## config.mk

```make
export PLATFORM = ihp-sg13g2
export DESIGN_NAME = mainfsm_ext_flat
export DESIGN_NICKNAME = d
export VERILOG_FILES = /design/src/rtl/mainfsm_ext_if.sv /design/src/rtl/mainfsm_ext.sv /design/src/flat_wrapper.sv
export SDC_FILE = /design/constraint.sdc
export NUM_CORES = 1
export LEC_CHECK = 0
export BUFFER_PORTS_ARGS = -buffer_cell sg13g2_buf_2
export CAP_MARGIN = 20
export CORE_AREA = 25 25 88 91
export DETAILED_ROUTE_END_ITERATION = 8
export DIE_AREA = 0 0 113 116
export PLACE_DENSITY = 0.72
export SLEW_MARGIN = 20
export SYNTH_ARGS = -nofsm -noshare
export SYNTH_HDL_FRONTEND = slang
export SYNTH_SLANG_ARGS = --single-unit
```

## constraint.sdc

```tcl
create_clock -name clk -period 2.8 [get_ports clk]
set_input_delay 0.84 -clock clk [delete_from_list [all_inputs] [get_ports clk]]
set_output_delay 0.84 -clock clk [all_outputs]
set_load 0.1 [all_outputs]
```

## src/rtl/mainfsm_ext_if.sv

```systemverilog
// Control-bus bundle between instruction decoder, memory/multiplier handshakes
// and the datapath controls driven by mainfsm_ext.
interface mainfsm_ext_if;
    logic [1:0] Op;
    logic [5:0] Funct;
    logic       IsMul;
    logic       IsLink;
    logic       MemReady;
    logic       MulDone;

    logic       IRWrite;
    logic       AdrSrc;
    logic       NextPC;
    logic       RegW;
    logic       MemW;
    logic       Branch;
    logic       ALUOp;
    logic [1:0] ALUSrcA;
    logic [1:0] ALUSrcB;
    logic [1:0] ResultSrc;
    logic       MemReq;
    logic       MulStart;
    logic       LinkW;
    logic       Fault;
    logic [3:0] State;

    // Environment side: supplies decode fields and handshakes, observes controls.
    modport master (
        output Op, Funct, IsMul, IsLink, MemReady, MulDone,
        input  IRWrite, AdrSrc, NextPC, RegW, MemW, Branch, ALUOp,
        input  ALUSrcA, ALUSrcB, ResultSrc, MemReq, MulStart, LinkW, Fault, State
    );

    // Controller side.
    modport slave (
        input  Op, Funct, IsMul, IsLink, MemReady, MulDone,
        output IRWrite, AdrSrc, NextPC, RegW, MemW, Branch, ALUOp,
        output ALUSrcA, ALUSrcB, ResultSrc, MemReq, MulStart, LinkW, Fault, State
    );
endinterface

```

## src/rtl/mainfsm_ext.sv

```systemverilog
// Multicycle main control FSM with memory wait states, multiply path,
// branch-with-link and a stall watchdog that traps into a sticky FAULT state.
module mainfsm_ext #(
    parameter logic        WAIT_EN  = 1'b1,
    parameter logic        MUL_EN   = 1'b1,
    parameter int unsigned WDOG_W   = 4,
    parameter int unsigned MAX_WAIT = 15
) (
    input logic         clk,
    input logic         reset,
    mainfsm_ext_if.slave bus
);

    typedef enum logic [3:0] {
        FETCH    = 4'd0,
        DECODE   = 4'd1,
        MEMADR   = 4'd2,
        MEMRD    = 4'd3,
        MEMWB    = 4'd4,
        MEMWR    = 4'd5,
        EXECUTER = 4'd6,
        EXECUTEI = 4'd7,
        ALUWB    = 4'd8,
        BRANCH   = 4'd9,
        MULSTART = 4'd10,
        MULWAIT  = 4'd11,
        MULWB    = 4'd12,
        FAULT    = 4'd13
    } state_t;

    localparam logic [WDOG_W-1:0] MAX_W = WDOG_W'(MAX_WAIT);

    state_t            state;
    state_t            nxt;
    logic [WDOG_W-1:0] wcnt;
    logic              fault_q;
    logic              ready;
    logic              stall;
    logic              unused_funct;

    assign unused_funct = ^bus.Funct[4:1];

    always_comb begin
        ready = (WAIT_EN != 1'b0) ? bus.MemReady : 1'b1;
    end

    always_comb begin
        nxt   = state;
        stall = 1'b0;
        case (state)
            FETCH: begin
                stall = !ready;
                if (ready) nxt = DECODE;
            end
            DECODE: begin
                case (bus.Op)
                    2'b00: begin
                        if (bus.IsMul && (MUL_EN != 1'b0)) nxt = MULSTART;
                        else if (bus.IsMul)                nxt = FAULT;
                        else if (bus.Funct[5])             nxt = EXECUTEI;
                        else                               nxt = EXECUTER;
                    end
                    2'b01:   nxt = MEMADR;
                    2'b10:   nxt = BRANCH;
                    default: nxt = FAULT;
                endcase
            end
            MEMADR:   nxt = bus.Funct[0] ? MEMRD : MEMWR;
            MEMRD: begin
                stall = !ready;
                if (ready) nxt = MEMWB;
            end
            MEMWR: begin
                stall = !ready;
                if (ready) nxt = FETCH;
            end
            EXECUTER, EXECUTEI:          nxt = ALUWB;
            ALUWB, MEMWB, BRANCH, MULWB: nxt = FETCH;
            MULSTART:                    nxt = MULWAIT;
            MULWAIT: begin
                stall = !bus.MulDone;
                if (bus.MulDone) nxt = MULWB;
            end
            FAULT:   nxt = FAULT;
            default: nxt = FAULT;
        endcase
        // A completing handshake on the limit cycle clears stall, so it wins.
        if (stall && (wcnt == MAX_W)) nxt = FAULT;
    end

    always_ff @(posedge clk or negedge reset) begin
        if (!reset) begin
            state   <= FETCH;
            wcnt    <= '0;
            fault_q <= 1'b0;
        end else begin
            state <= nxt;
            if (nxt != state)
                wcnt <= '0;
            else if (stall && (wcnt != '1))
                wcnt <= wcnt + 1'b1;
            if (nxt == FAULT)
                fault_q <= 1'b1;
        end
    end

    // Controls are decoded from state plus live handshakes and gated by the
    // asynchronous reset, so an aborted access drops its strobes immediately.
    always_comb begin
        bus.IRWrite   = 1'b0;
        bus.AdrSrc    = 1'b0;
        bus.NextPC    = 1'b0;
        bus.RegW      = 1'b0;
        bus.MemW      = 1'b0;
        bus.Branch    = 1'b0;
        bus.ALUOp     = 1'b0;
        bus.ALUSrcA   = '0;
        bus.ALUSrcB   = '0;
        bus.ResultSrc = '0;
        bus.MemReq    = 1'b0;
        bus.MulStart  = 1'b0;
        bus.LinkW     = 1'b0;
        if (reset) begin
            case (state)
                FETCH: begin
                    bus.MemReq    = 1'b1;
                    bus.IRWrite   = ready;
                    bus.NextPC    = ready;
                    bus.ALUSrcA   = 2'b01;
                    bus.ALUSrcB   = 2'b10;
                    bus.ResultSrc = 2'b10;
                end
                DECODE: begin
                    bus.ALUSrcA   = 2'b01;
                    bus.ALUSrcB   = 2'b10;
                    bus.ResultSrc = 2'b10;
                end
                EXECUTER: bus.ALUOp = 1'b1;
                EXECUTEI: begin
                    bus.ALUSrcB = 2'b01;
                    bus.ALUOp   = 1'b1;
                end
                ALUWB: bus.RegW = 1'b1;
                MEMADR: bus.ALUSrcB = 2'b01;
                MEMRD: begin
                    bus.MemReq = 1'b1;
                    bus.AdrSrc = 1'b1;
                end
                MEMWR: begin
                    bus.MemReq = 1'b1;
                    bus.AdrSrc = 1'b1;
                    bus.MemW   = 1'b1;
                end
                MEMWB: begin
                    bus.RegW      = 1'b1;
                    bus.ResultSrc = 2'b01;
                end
                BRANCH: begin
                    bus.Branch    = 1'b1;
                    bus.ALUSrcB   = 2'b01;
                    bus.ResultSrc = 2'b10;
                    bus.LinkW     = bus.IsLink;
                end
                MULSTART: bus.MulStart = 1'b1;
                MULWB: begin
                    bus.RegW      = 1'b1;
                    bus.ResultSrc = 2'b11;
                end
                default: ;
            endcase
        end
        bus.Fault = reset & fault_q;
        bus.State = reset ? state : '0;
    end

endmodule

```

## src/flat_wrapper.sv

```systemverilog
// flat-port wrapper written by rule: the top's interface ports become plain ports
module mainfsm_ext_flat 
#(
    parameter logic        WAIT_EN  = 1'b1,
    parameter logic        MUL_EN   = 1'b1,
    parameter int unsigned WDOG_W   = 4,
    parameter int unsigned MAX_WAIT = 15
)
  (clk, reset, bus_Op, bus_Funct, bus_IsMul, bus_IsLink, bus_MemReady, bus_MulDone, bus_IRWrite, bus_AdrSrc, bus_NextPC, bus_RegW, bus_MemW, bus_Branch, bus_ALUOp, bus_ALUSrcA, bus_ALUSrcB, bus_ResultSrc, bus_MemReq, bus_MulStart, bus_LinkW, bus_Fault, bus_State);
  mainfsm_ext_if bus_i ();
  input logic clk;
  input logic reset;
  input wire logic [$bits(bus_i.Op)-1:0] bus_Op;
  input wire logic [$bits(bus_i.Funct)-1:0] bus_Funct;
  input wire logic [$bits(bus_i.IsMul)-1:0] bus_IsMul;
  input wire logic [$bits(bus_i.IsLink)-1:0] bus_IsLink;
  input wire logic [$bits(bus_i.MemReady)-1:0] bus_MemReady;
  input wire logic [$bits(bus_i.MulDone)-1:0] bus_MulDone;
  output wire logic [$bits(bus_i.IRWrite)-1:0] bus_IRWrite;
  output wire logic [$bits(bus_i.AdrSrc)-1:0] bus_AdrSrc;
  output wire logic [$bits(bus_i.NextPC)-1:0] bus_NextPC;
  output wire logic [$bits(bus_i.RegW)-1:0] bus_RegW;
  output wire logic [$bits(bus_i.MemW)-1:0] bus_MemW;
  output wire logic [$bits(bus_i.Branch)-1:0] bus_Branch;
  output wire logic [$bits(bus_i.ALUOp)-1:0] bus_ALUOp;
  output wire logic [$bits(bus_i.ALUSrcA)-1:0] bus_ALUSrcA;
  output wire logic [$bits(bus_i.ALUSrcB)-1:0] bus_ALUSrcB;
  output wire logic [$bits(bus_i.ResultSrc)-1:0] bus_ResultSrc;
  output wire logic [$bits(bus_i.MemReq)-1:0] bus_MemReq;
  output wire logic [$bits(bus_i.MulStart)-1:0] bus_MulStart;
  output wire logic [$bits(bus_i.LinkW)-1:0] bus_LinkW;
  output wire logic [$bits(bus_i.Fault)-1:0] bus_Fault;
  output wire logic [$bits(bus_i.State)-1:0] bus_State;
  assign bus_i.Op = bus_Op;
  assign bus_i.Funct = bus_Funct;
  assign bus_i.IsMul = bus_IsMul;
  assign bus_i.IsLink = bus_IsLink;
  assign bus_i.MemReady = bus_MemReady;
  assign bus_i.MulDone = bus_MulDone;
  assign bus_IRWrite = bus_i.IRWrite;
  assign bus_AdrSrc = bus_i.AdrSrc;
  assign bus_NextPC = bus_i.NextPC;
  assign bus_RegW = bus_i.RegW;
  assign bus_MemW = bus_i.MemW;
  assign bus_Branch = bus_i.Branch;
  assign bus_ALUOp = bus_i.ALUOp;
  assign bus_ALUSrcA = bus_i.ALUSrcA;
  assign bus_ALUSrcB = bus_i.ALUSrcB;
  assign bus_ResultSrc = bus_i.ResultSrc;
  assign bus_MemReq = bus_i.MemReq;
  assign bus_MulStart = bus_i.MulStart;
  assign bus_LinkW = bus_i.LinkW;
  assign bus_Fault = bus_i.Fault;
  assign bus_State = bus_i.State;
  mainfsm_ext #(.WAIT_EN(WAIT_EN), .MUL_EN(MUL_EN), .WDOG_W(WDOG_W), .MAX_WAIT(MAX_WAIT)) u_core (.clk(clk), .reset(reset), .bus(bus_i));
endmodule
```

## Word-level counts from Yosys, hierarchy flattened

Index checks and enable logic that the tools add are counted.

- Eq/ne operators: 18
- Bitwise gates (word level): 1
- Reductions and logical operators: 15
- $add $sub $neg: 1
- Mux-type cells: 38

Operators with widths:

| kind | count |
|---|---|
| $mux 4 | 9 |
| $pmux 4 s9 | 1 |
| $eq 4x4->1 const B | 7 |
| $mux 1 | 20 |
| $eq 4x3->1 const B | 4 |
| $pmux 4 s3 | 1 |
| $reduce_or 3->1 | 4 |
| $eq 4x2->1 const B | 2 |
| $mux 2 | 3 |
| $pmux 2 s3 | 1 |
| $reduce_or 2->1 | 3 |
| $add 4x1->4 const B | 1 |
| $eq 4x1->1 const B | 1 |
| $logic_not 4->1 | 1 |
| $ne 4x4->1 | 1 |
| $ne 4x4->1 const B | 1 |
| $pmux 2 s2 | 1 |
| $reduce_or 4->1 | 1 |
| $mux 3 | 1 |
| $eq 2x1->1 const B | 1 |
| $eq 2x2->1 const B | 1 |
| $logic_and 1x1->1 | 2 |
| $logic_not 1->1 | 2 |
| $logic_not 2->1 | 1 |
| 3 further kinds | 3 |

- Register bits after elaboration: 9
- Word-level logic and storage cells: 76
- Output and inout port bits: 21
- Input bits: 14

## Longest topological paths before layout

Gate-level depths: netlist of run 1.

- Word-level depth: 7
- Gate-level depth with buffers: 8
- Gate-level depth less buffers: 6

## Least setup slack after synthesis of run 1

OpenSTA, ideal clock, no wires.

- Path kind: input -> output
- Start: in reset
- End: out bus_ALUSrcB[1]
- Setup slack: -0.593 ns
- Buffers on the path: 2
- Cell stages on the path: 4
- Data required time: 1.960 ns
- Arrival time: 2.553 ns
- Cell sequence: buf_1 > nand2b_1 > nor3_1 > buf_1

- Cells in the longest elaborated chain, start to end: 1

Ends and longest elaborated chain:

| what | RTL line | source |
|---|---|---|
| start: declaration | flat_wrapper.sv:12 | `input logic reset;` |
| $mux 2 | mainfsm_ext.sv:123 | `if (reset) begin` |
| end: declaration | flat_wrapper.sv:27 | `output wire logic [$bits(bus_i.ALUSrcB)-1:0] bus_ALUSrcB;` |

Every way passes these cells.

## Worst setup path after layout of run 1

- Start: in reset
- End: out bus_ALUSrcA[0]

- Cells in the longest elaborated chain, start to end: 1

Ends and longest elaborated chain:

| what | RTL line | source |
|---|---|---|
| $mux 2 | mainfsm_ext.sv:123 |  |
| end: declaration | flat_wrapper.sv:26 | `output wire logic [$bits(bus_i.ALUSrcA)-1:0] bus_ALUSrcA;` |

Every way passes these cells.

==> reports/metrics.cfg, run 1 <==
[setup_path]
rrSetupSlack_ns = 1.06
cp.arrival_ns = 1.55
crit_end = bus_ALUSrcA[0]
ff2ff_path_depth = 8
critical_path_class = primary input to primary output
slowest_delay_ns = 0.25
cpMostUsedCell = buf_2
slowest_stage = buf_2
crit_path_start = reset
worstPathMaxFanout = 7
cp_cell_sequence = buf_2 > buf_1 > nand2b_1 > nor3_2 > buf_2
crit_buf_inv = 3
worstReg2RegStart = u_core.state[0]$_DFF_PN0_
required_ns = 1.96
worstSetupEndpointType = primary output
cp-start-kind = primary input
r2r_end = u_core.wcnt[3]$_DFFE_PN0P_
crit_cells = 5
critical_path.top_delay_family = buffers and inverters

[power_and_ir_drop]
power_mw = 0.8915
p_leak_nw = 125.4
vdd_drop_max_mv = 2.044
power_density_nw_per_um2 = 426.5

[run_status]
status = complete, no violations

[clocking]
cts_tree = built
postCtsSetupRepairBufs = 0
clock_latency_ns = 0.16
cts_max_level = 1
clkSinkCount = 9
cts-resized-gates = 0
clockBufferDepth = 2
path_clk_slew_ns = 0.05
cts_buffers = 3
root_buffer = buf_2
postCtsHoldBufs = 0

[sta]
hold_viol = 0
drv_fanout = 0
slew_violations = 0
slew-limit-headroom_pct = 88.09
rsz0062_at_grt = no
hold_slack_ns = 0.2932
min_period_ns = 2.389
setup_viol = 0
setup-tns-final_ns = 0
tightestPinTransition_ns = 0.2985
fmax_mhz = 418.5
clock_skew_ns = 0.005378
finalCritPeriodShare_pct = 85.33

[die]
start_util_pct = 45.66
die_area_um2 = 13110
rows = 17
io-pin-count = 35
fp.coreArea_um2 = 4010
die_h_um = 116
die_w_um = 113
tapCellCount = 0

[synth]
synth_fp_nets = 162
synth.avg_cell_area_um2 = 12.37
seq_area_frac_synth_pct = 24.09
netlist_instances = 148
synth-warning-count = 1
ys_seq_elements = 9
syn_area_um2 = 1831
synth_cell_types = 31

[global_routing]
grt_pass1_wl_mm = 7.156
grtUsageTotal_pct = 4.697
grt_pass1_vias = 1118
grt_start_max_net_pins = 9
grt_antenna_before_repair = 0
grt_remaining_overflow = 0

[place]
numPortBuffers = 29
place.detailed.hpwl_mm = 3.795
place.gp.congestion = 0.5464
place_area_um2 = 2058

[flow_run]
maxCapViolCount = 0

[min_path]
hp-class = flop to flop

[finish]
final_area_um2 = 2090
final_cell_mix = buf_2 (32), buf_1 (12), and2_1 (11), o21ai_1 (11)
final_util_pct = 52.13
area_delta_synth_final_pct = 14.17
antennaDiodeCount = 0
nets = 195
layout.cells.most_common = buf_2
layout-drive-gt1-share_pct = 21.67

[route]
drtIter0Drc = 78
via_per_inst = 6.561
vias = 1181
drt-pass1-iter-count = 4
wl_metal2_mm = 2.434
wl_per_cell_um = 24.97
drc = 0
wl_metal4_um = 107
antenna_left = 0
wl_metal3_mm = 1.952
totalWireLength_mm = 4.494

-- layer usage --
metal / vias to the layer above / part of all wire (%) / global-route usage (%)
Metal1: 599 / - / -
Metal2: 551 / 54 / 12.52
Metal3: 31 / 43 / 6.831
Metal4: 0 / 2.4 / 0
Metal5: - / 0 / 0
-- per-stage QoR --
stage                     setup slack, ns  instances
final                              0.4107        180
after global routing               0.3510        180
after CTS                          0.4029        180
after detailed placement           0.4003        176
after global placement             0.4318        176
after floorplan                  -0.03479        148
-- worst min path at each step --
stage                          startpoint                          to  slack, ns  depth (start not counted)
6_report       u_core.fault_q$_DFFE_PN0P_  u_core.fault_q$_DFFE_PN0P_       0.29                          1
3_5_place_dp   u_core.fault_q$_DFFE_PN0P_  u_core.fault_q$_DFFE_PN0P_       0.28                          1
5_1_grt        u_core.fault_q$_DFFE_PN0P_  u_core.fault_q$_DFFE_PN0P_       0.32                          1
3_3_place_gp   u_core.fault_q$_DFFE_PN0P_  u_core.fault_q$_DFFE_PN0P_       0.28                          1
2_1_floorplan  u_core.fault_q$_DFFE_PN0P_  u_core.fault_q$_DFFE_PN0P_       0.26                          1
4_1_cts        u_core.fault_q$_DFFE_PN0P_  u_core.fault_q$_DFFE_PN0P_       0.29                          1
-- cell type report --
type                    count  area, um2
flip-flops and latches      9      440.9
clock inverters             1      5.443
repair buffers             41      350.2
clock buffers               3      27.22
inverters                   5      27.22
tie cells                   1      7.258
multi-input cells         120       1232
fillers                   257       1920
-- cells in the mapped netlist --
master	count	share of area [%]
nand4_1	4	2.4
buf_2	3	1.5
a21oi_1	9	4.5
and4_1	1	0.79
nand3_1	9	4.5
o21ai_1	11	5.5
and2_1	12	5.9
dfrbpq_1	9	24
tielo	1	0.40
buf_4	1	0.79
mux2_1	3	3.0
nand3b_1	1	0.69
buf_8	2	2.6
a21o_1	6	4.2
xor2_1	1	0.79
nand2_1	10	4.0
nor2_1	10	4.0
nor3_1	5	2.5
nor2b_2	1	0.69
nor2b_1	8	4.0
nor4_1	1	0.59
inv_1	5	1.5
a221oi_1	5	4.0
buf_1	7	2.8
or4_1	1	0.79
nand2b_1	5	2.5
a22oi_1	6	3.6
and3_1	7	4.9
and2_2	1	0.59
xnor2_1	2	1.6
or3_2	1	0.79
-- logic make-up (layout without fill, tap and decap cells) --
| group | after synthesis | count (layout) | synth area share, % |
|---|---|---|---|
| AND/OR/NAND/NOR | 77 | 77 | 39.45 |
| AO/OA/AOI/OAI | 37 | 37 | 21.60 |
| buffers and inverters | 18 | 50 | 9.119 |
| flip-flops | 9 | 9 | 24.09 |
| XOR/XNOR | 3 | 3 | 2.379 |
| multiplexers | 3 | 3 | 2.974 |
| other | 1 | 1 | 0.3965 |
-- sequential cells by signal, indices dropped and copies added (netlist names) --
register        cells
u_core.fault_q      1
u_core.state        4
u_core.wcnt         4
-- where the power goes --
group          internal (mW)  switching, mW
registers              0.216         0.0249
clock network         0.0223         0.0266
logic                  0.172          0.429
(Power assumes the default switching activity.)
==> run 2: changes to the inputs <==
Settings changed: PLACE_DENSITY 0.72 to 0.69.
Clock period 2.8 ns to 2.5 ns, I/O delays scaled along.
==> reports/metrics.cfg, run 2 (synthesized netlist as in run 1, its figures left out) <==
[route]
antenna_left = 0
drtIter0Drc = 126
drt-pass1-iter-count = 4
drc = 0
totalWireLength_mm = 4.476
vias = 1132
via_per_inst = 6.254
wl_per_cell_um = 24.73

[finish]
finalNonFillerCells = 181
final_area_um2 = 2101
area_delta_synth_final_pct = 14.77
layout-drive-gt1-share_pct = 22.65
final_cell_mix = buf_2 (33), buf_1 (12), o21ai_1 (11)
top_regs = u_core.state (4), u_core.wcnt (4), u_core.fault_q (1)
fillers = 265
nets = 196
layout.cells.most_common = buf_2
antennaDiodeCount = 0

[setup_path]
required_ns = 1.75
worstPathMaxFanout = 8
cp-start-kind = primary input
critical_path_class = primary input to primary output
cp_cell_sequence = buf_2 > buf_2 > nand2b_1 > nor3_2 > buf_2
slowest_stage = buf_2
worstSetupEndpointType = primary output
cp.arrival_ns = 1.51
cpMostUsedCell = buf_2
slowest_delay_ns = 0.25

[place]
place.detailed.hpwl_mm = 3.731
numPortBuffers = 29
place.gp.congestion = 0.5435
dp_cells = 177
place_area_um2 = 2068

[min_path]
hp-class = flop to flop

[clocking]
cts-resized-gates = 0
clkSinkCount = 9
clockBufferDepth = 2
cts_tree = built
cts_buffers = 3
root_buffer = buf_2
path_clk_slew_ns = 0.05
postCtsHoldBufs = 0
postCtsSetupRepairBufs = 0
cts_max_level = 1
clock_latency_ns = 0.17

[sta]
setup-tns-final_ns = 0
setup_viol = 0
finalCritPeriodShare_pct = 90.25
tightestPinTransition_ns = 0.3219
clock_skew_ns = 0.004751
hold_viol = 0
hold_slack_ns = 0.2964
slew_violations = 0
slew-limit-headroom_pct = 87.16
fmax_mhz = 443.2
drv_fanout = 0
min_period_ns = 2.256
rsz0062_at_grt = no

[die]
die_area_um2 = 13110
io-pin-count = 35
start_util_pct = 45.66
die_w_um = 113
fp.coreArea_um2 = 4010
tapCellCount = 0
rows = 17
die_h_um = 116

[global_routing]
grtUsageTotal_pct = 4.814
grt_antenna_before_repair = 0
grt_start_max_net_pins = 9
grt_pass1_vias = 1142
grt_remaining_overflow = 0
grt_pass1_wl_mm = 7.293

[flow_run]
maxCapViolCount = 0

[power_and_ir_drop]
p_sw_share_pct = 53.98
power_density_nw_per_um2 = 479.9
p_seq_share_pct = 26.5
p_leak_nw = 124.9
power_mw = 1.008
vdd_drop_max_mv = 1.734
pwr-share-comb_pct = 67.7
internal_power_mw = 0.4639
clock_power_share_pct = 5.7
p_switching_mw = 0.5443

[run_status]
status = complete, no violations

-- run 2: changes by cell type in the layout (fill, tap and decap cells not counted) --
cell / before / now
buf_2: 32 / 33
and2_1: 11 / 10
and2_2: 2 / 3
-- run 2: power by group through the flow --
stage / registers, mW / logic [mW] / clock network [mW]
after global routing: 0.272 / 0.739 / 0.0653
after detailed placement: 0.271 / 0.677 / 0
after CTS: 0.268 / 0.680 / 0.0592
after floorplan: 0.253 / 0.579 / 0
final: 0.268 / 0.683 / 0.0578
after global placement: 0.271 / 0.666 / 0
-- run 2: worst max-delay path, delay by kind of cell --
| kind | cells | cell delay, ns |
|---|---|---|
| buffers and inverters | 3 | 0.50 |
| AND/OR/NAND/NOR | 2 | 0.26 |
-- run 2: layout make-up --
class / instances / area, um2 / share of cell area [%]
timing repair buffer: 42 / 359.3 / 17.10
inverter: 5 / 27.22 / 1.295
sequential: 9 / 440.9 / 20.98
clock inverter: 1 / 5.443 / 0.2591
clock buffer: 3 / 27.22 / 1.295
tie: 1 / 7.258 / 0.3454
multi-input combinational: 120 / 1234 / 58.72
-- run 2: through the flow --
| step | setup WS, ns | utilization (%) |
|---|---|---|
| finish | 0.2437 | 52.40 |
| global route | 0.1821 | 52.40 |
| CTS | 0.2345 | 52.40 |
| detailed placement | 0.2402 | 51.58 |
| global placement | 0.2660 | 51.58 |
| floorplan | -0.1548 | - |
-- run 2: path summary, 6_finish.rpt --
kind / to / slack, ns / startpoint / cells past startpoint
worst min register to register: u_core.fault_q$_DFFE_PN0P_ / 0.30 / u_core.fault_q$_DFFE_PN0P_ / 1
worst max-delay path: bus_ALUSrcA[0] / 0.24 / reset / 5
worst min-delay path: u_core.fault_q$_DFFE_PN0P_ / 0.30 / u_core.fault_q$_DFFE_PN0P_ / 1
max in group asynchronous: u_core.state[3]$_DFF_PN0_ / 1.45 / reset / 2
worst max register to register: u_core.wcnt[1]$_DFFE_PN0P_ / 0.78 / u_core.state[1]$_DFF_PN0_ / 8
min in group asynchronous: u_core.wcnt[3]$_DFFE_PN0P_ / 0.81 / reset / 1
-- run 2: routing by layer --
| layer | GRT usage, % | vias up | wire [um] |
|---|---|---|---|
| Metal4 | 0.1758 | 0 | 123 |
| Metal2 | 12.76 | 511 | 2430 |
| Metal5 | 0 | - | 0 |
| Metal3 | 6.915 | 25 | 1922 |
| Metal1 | - | 596 | - |
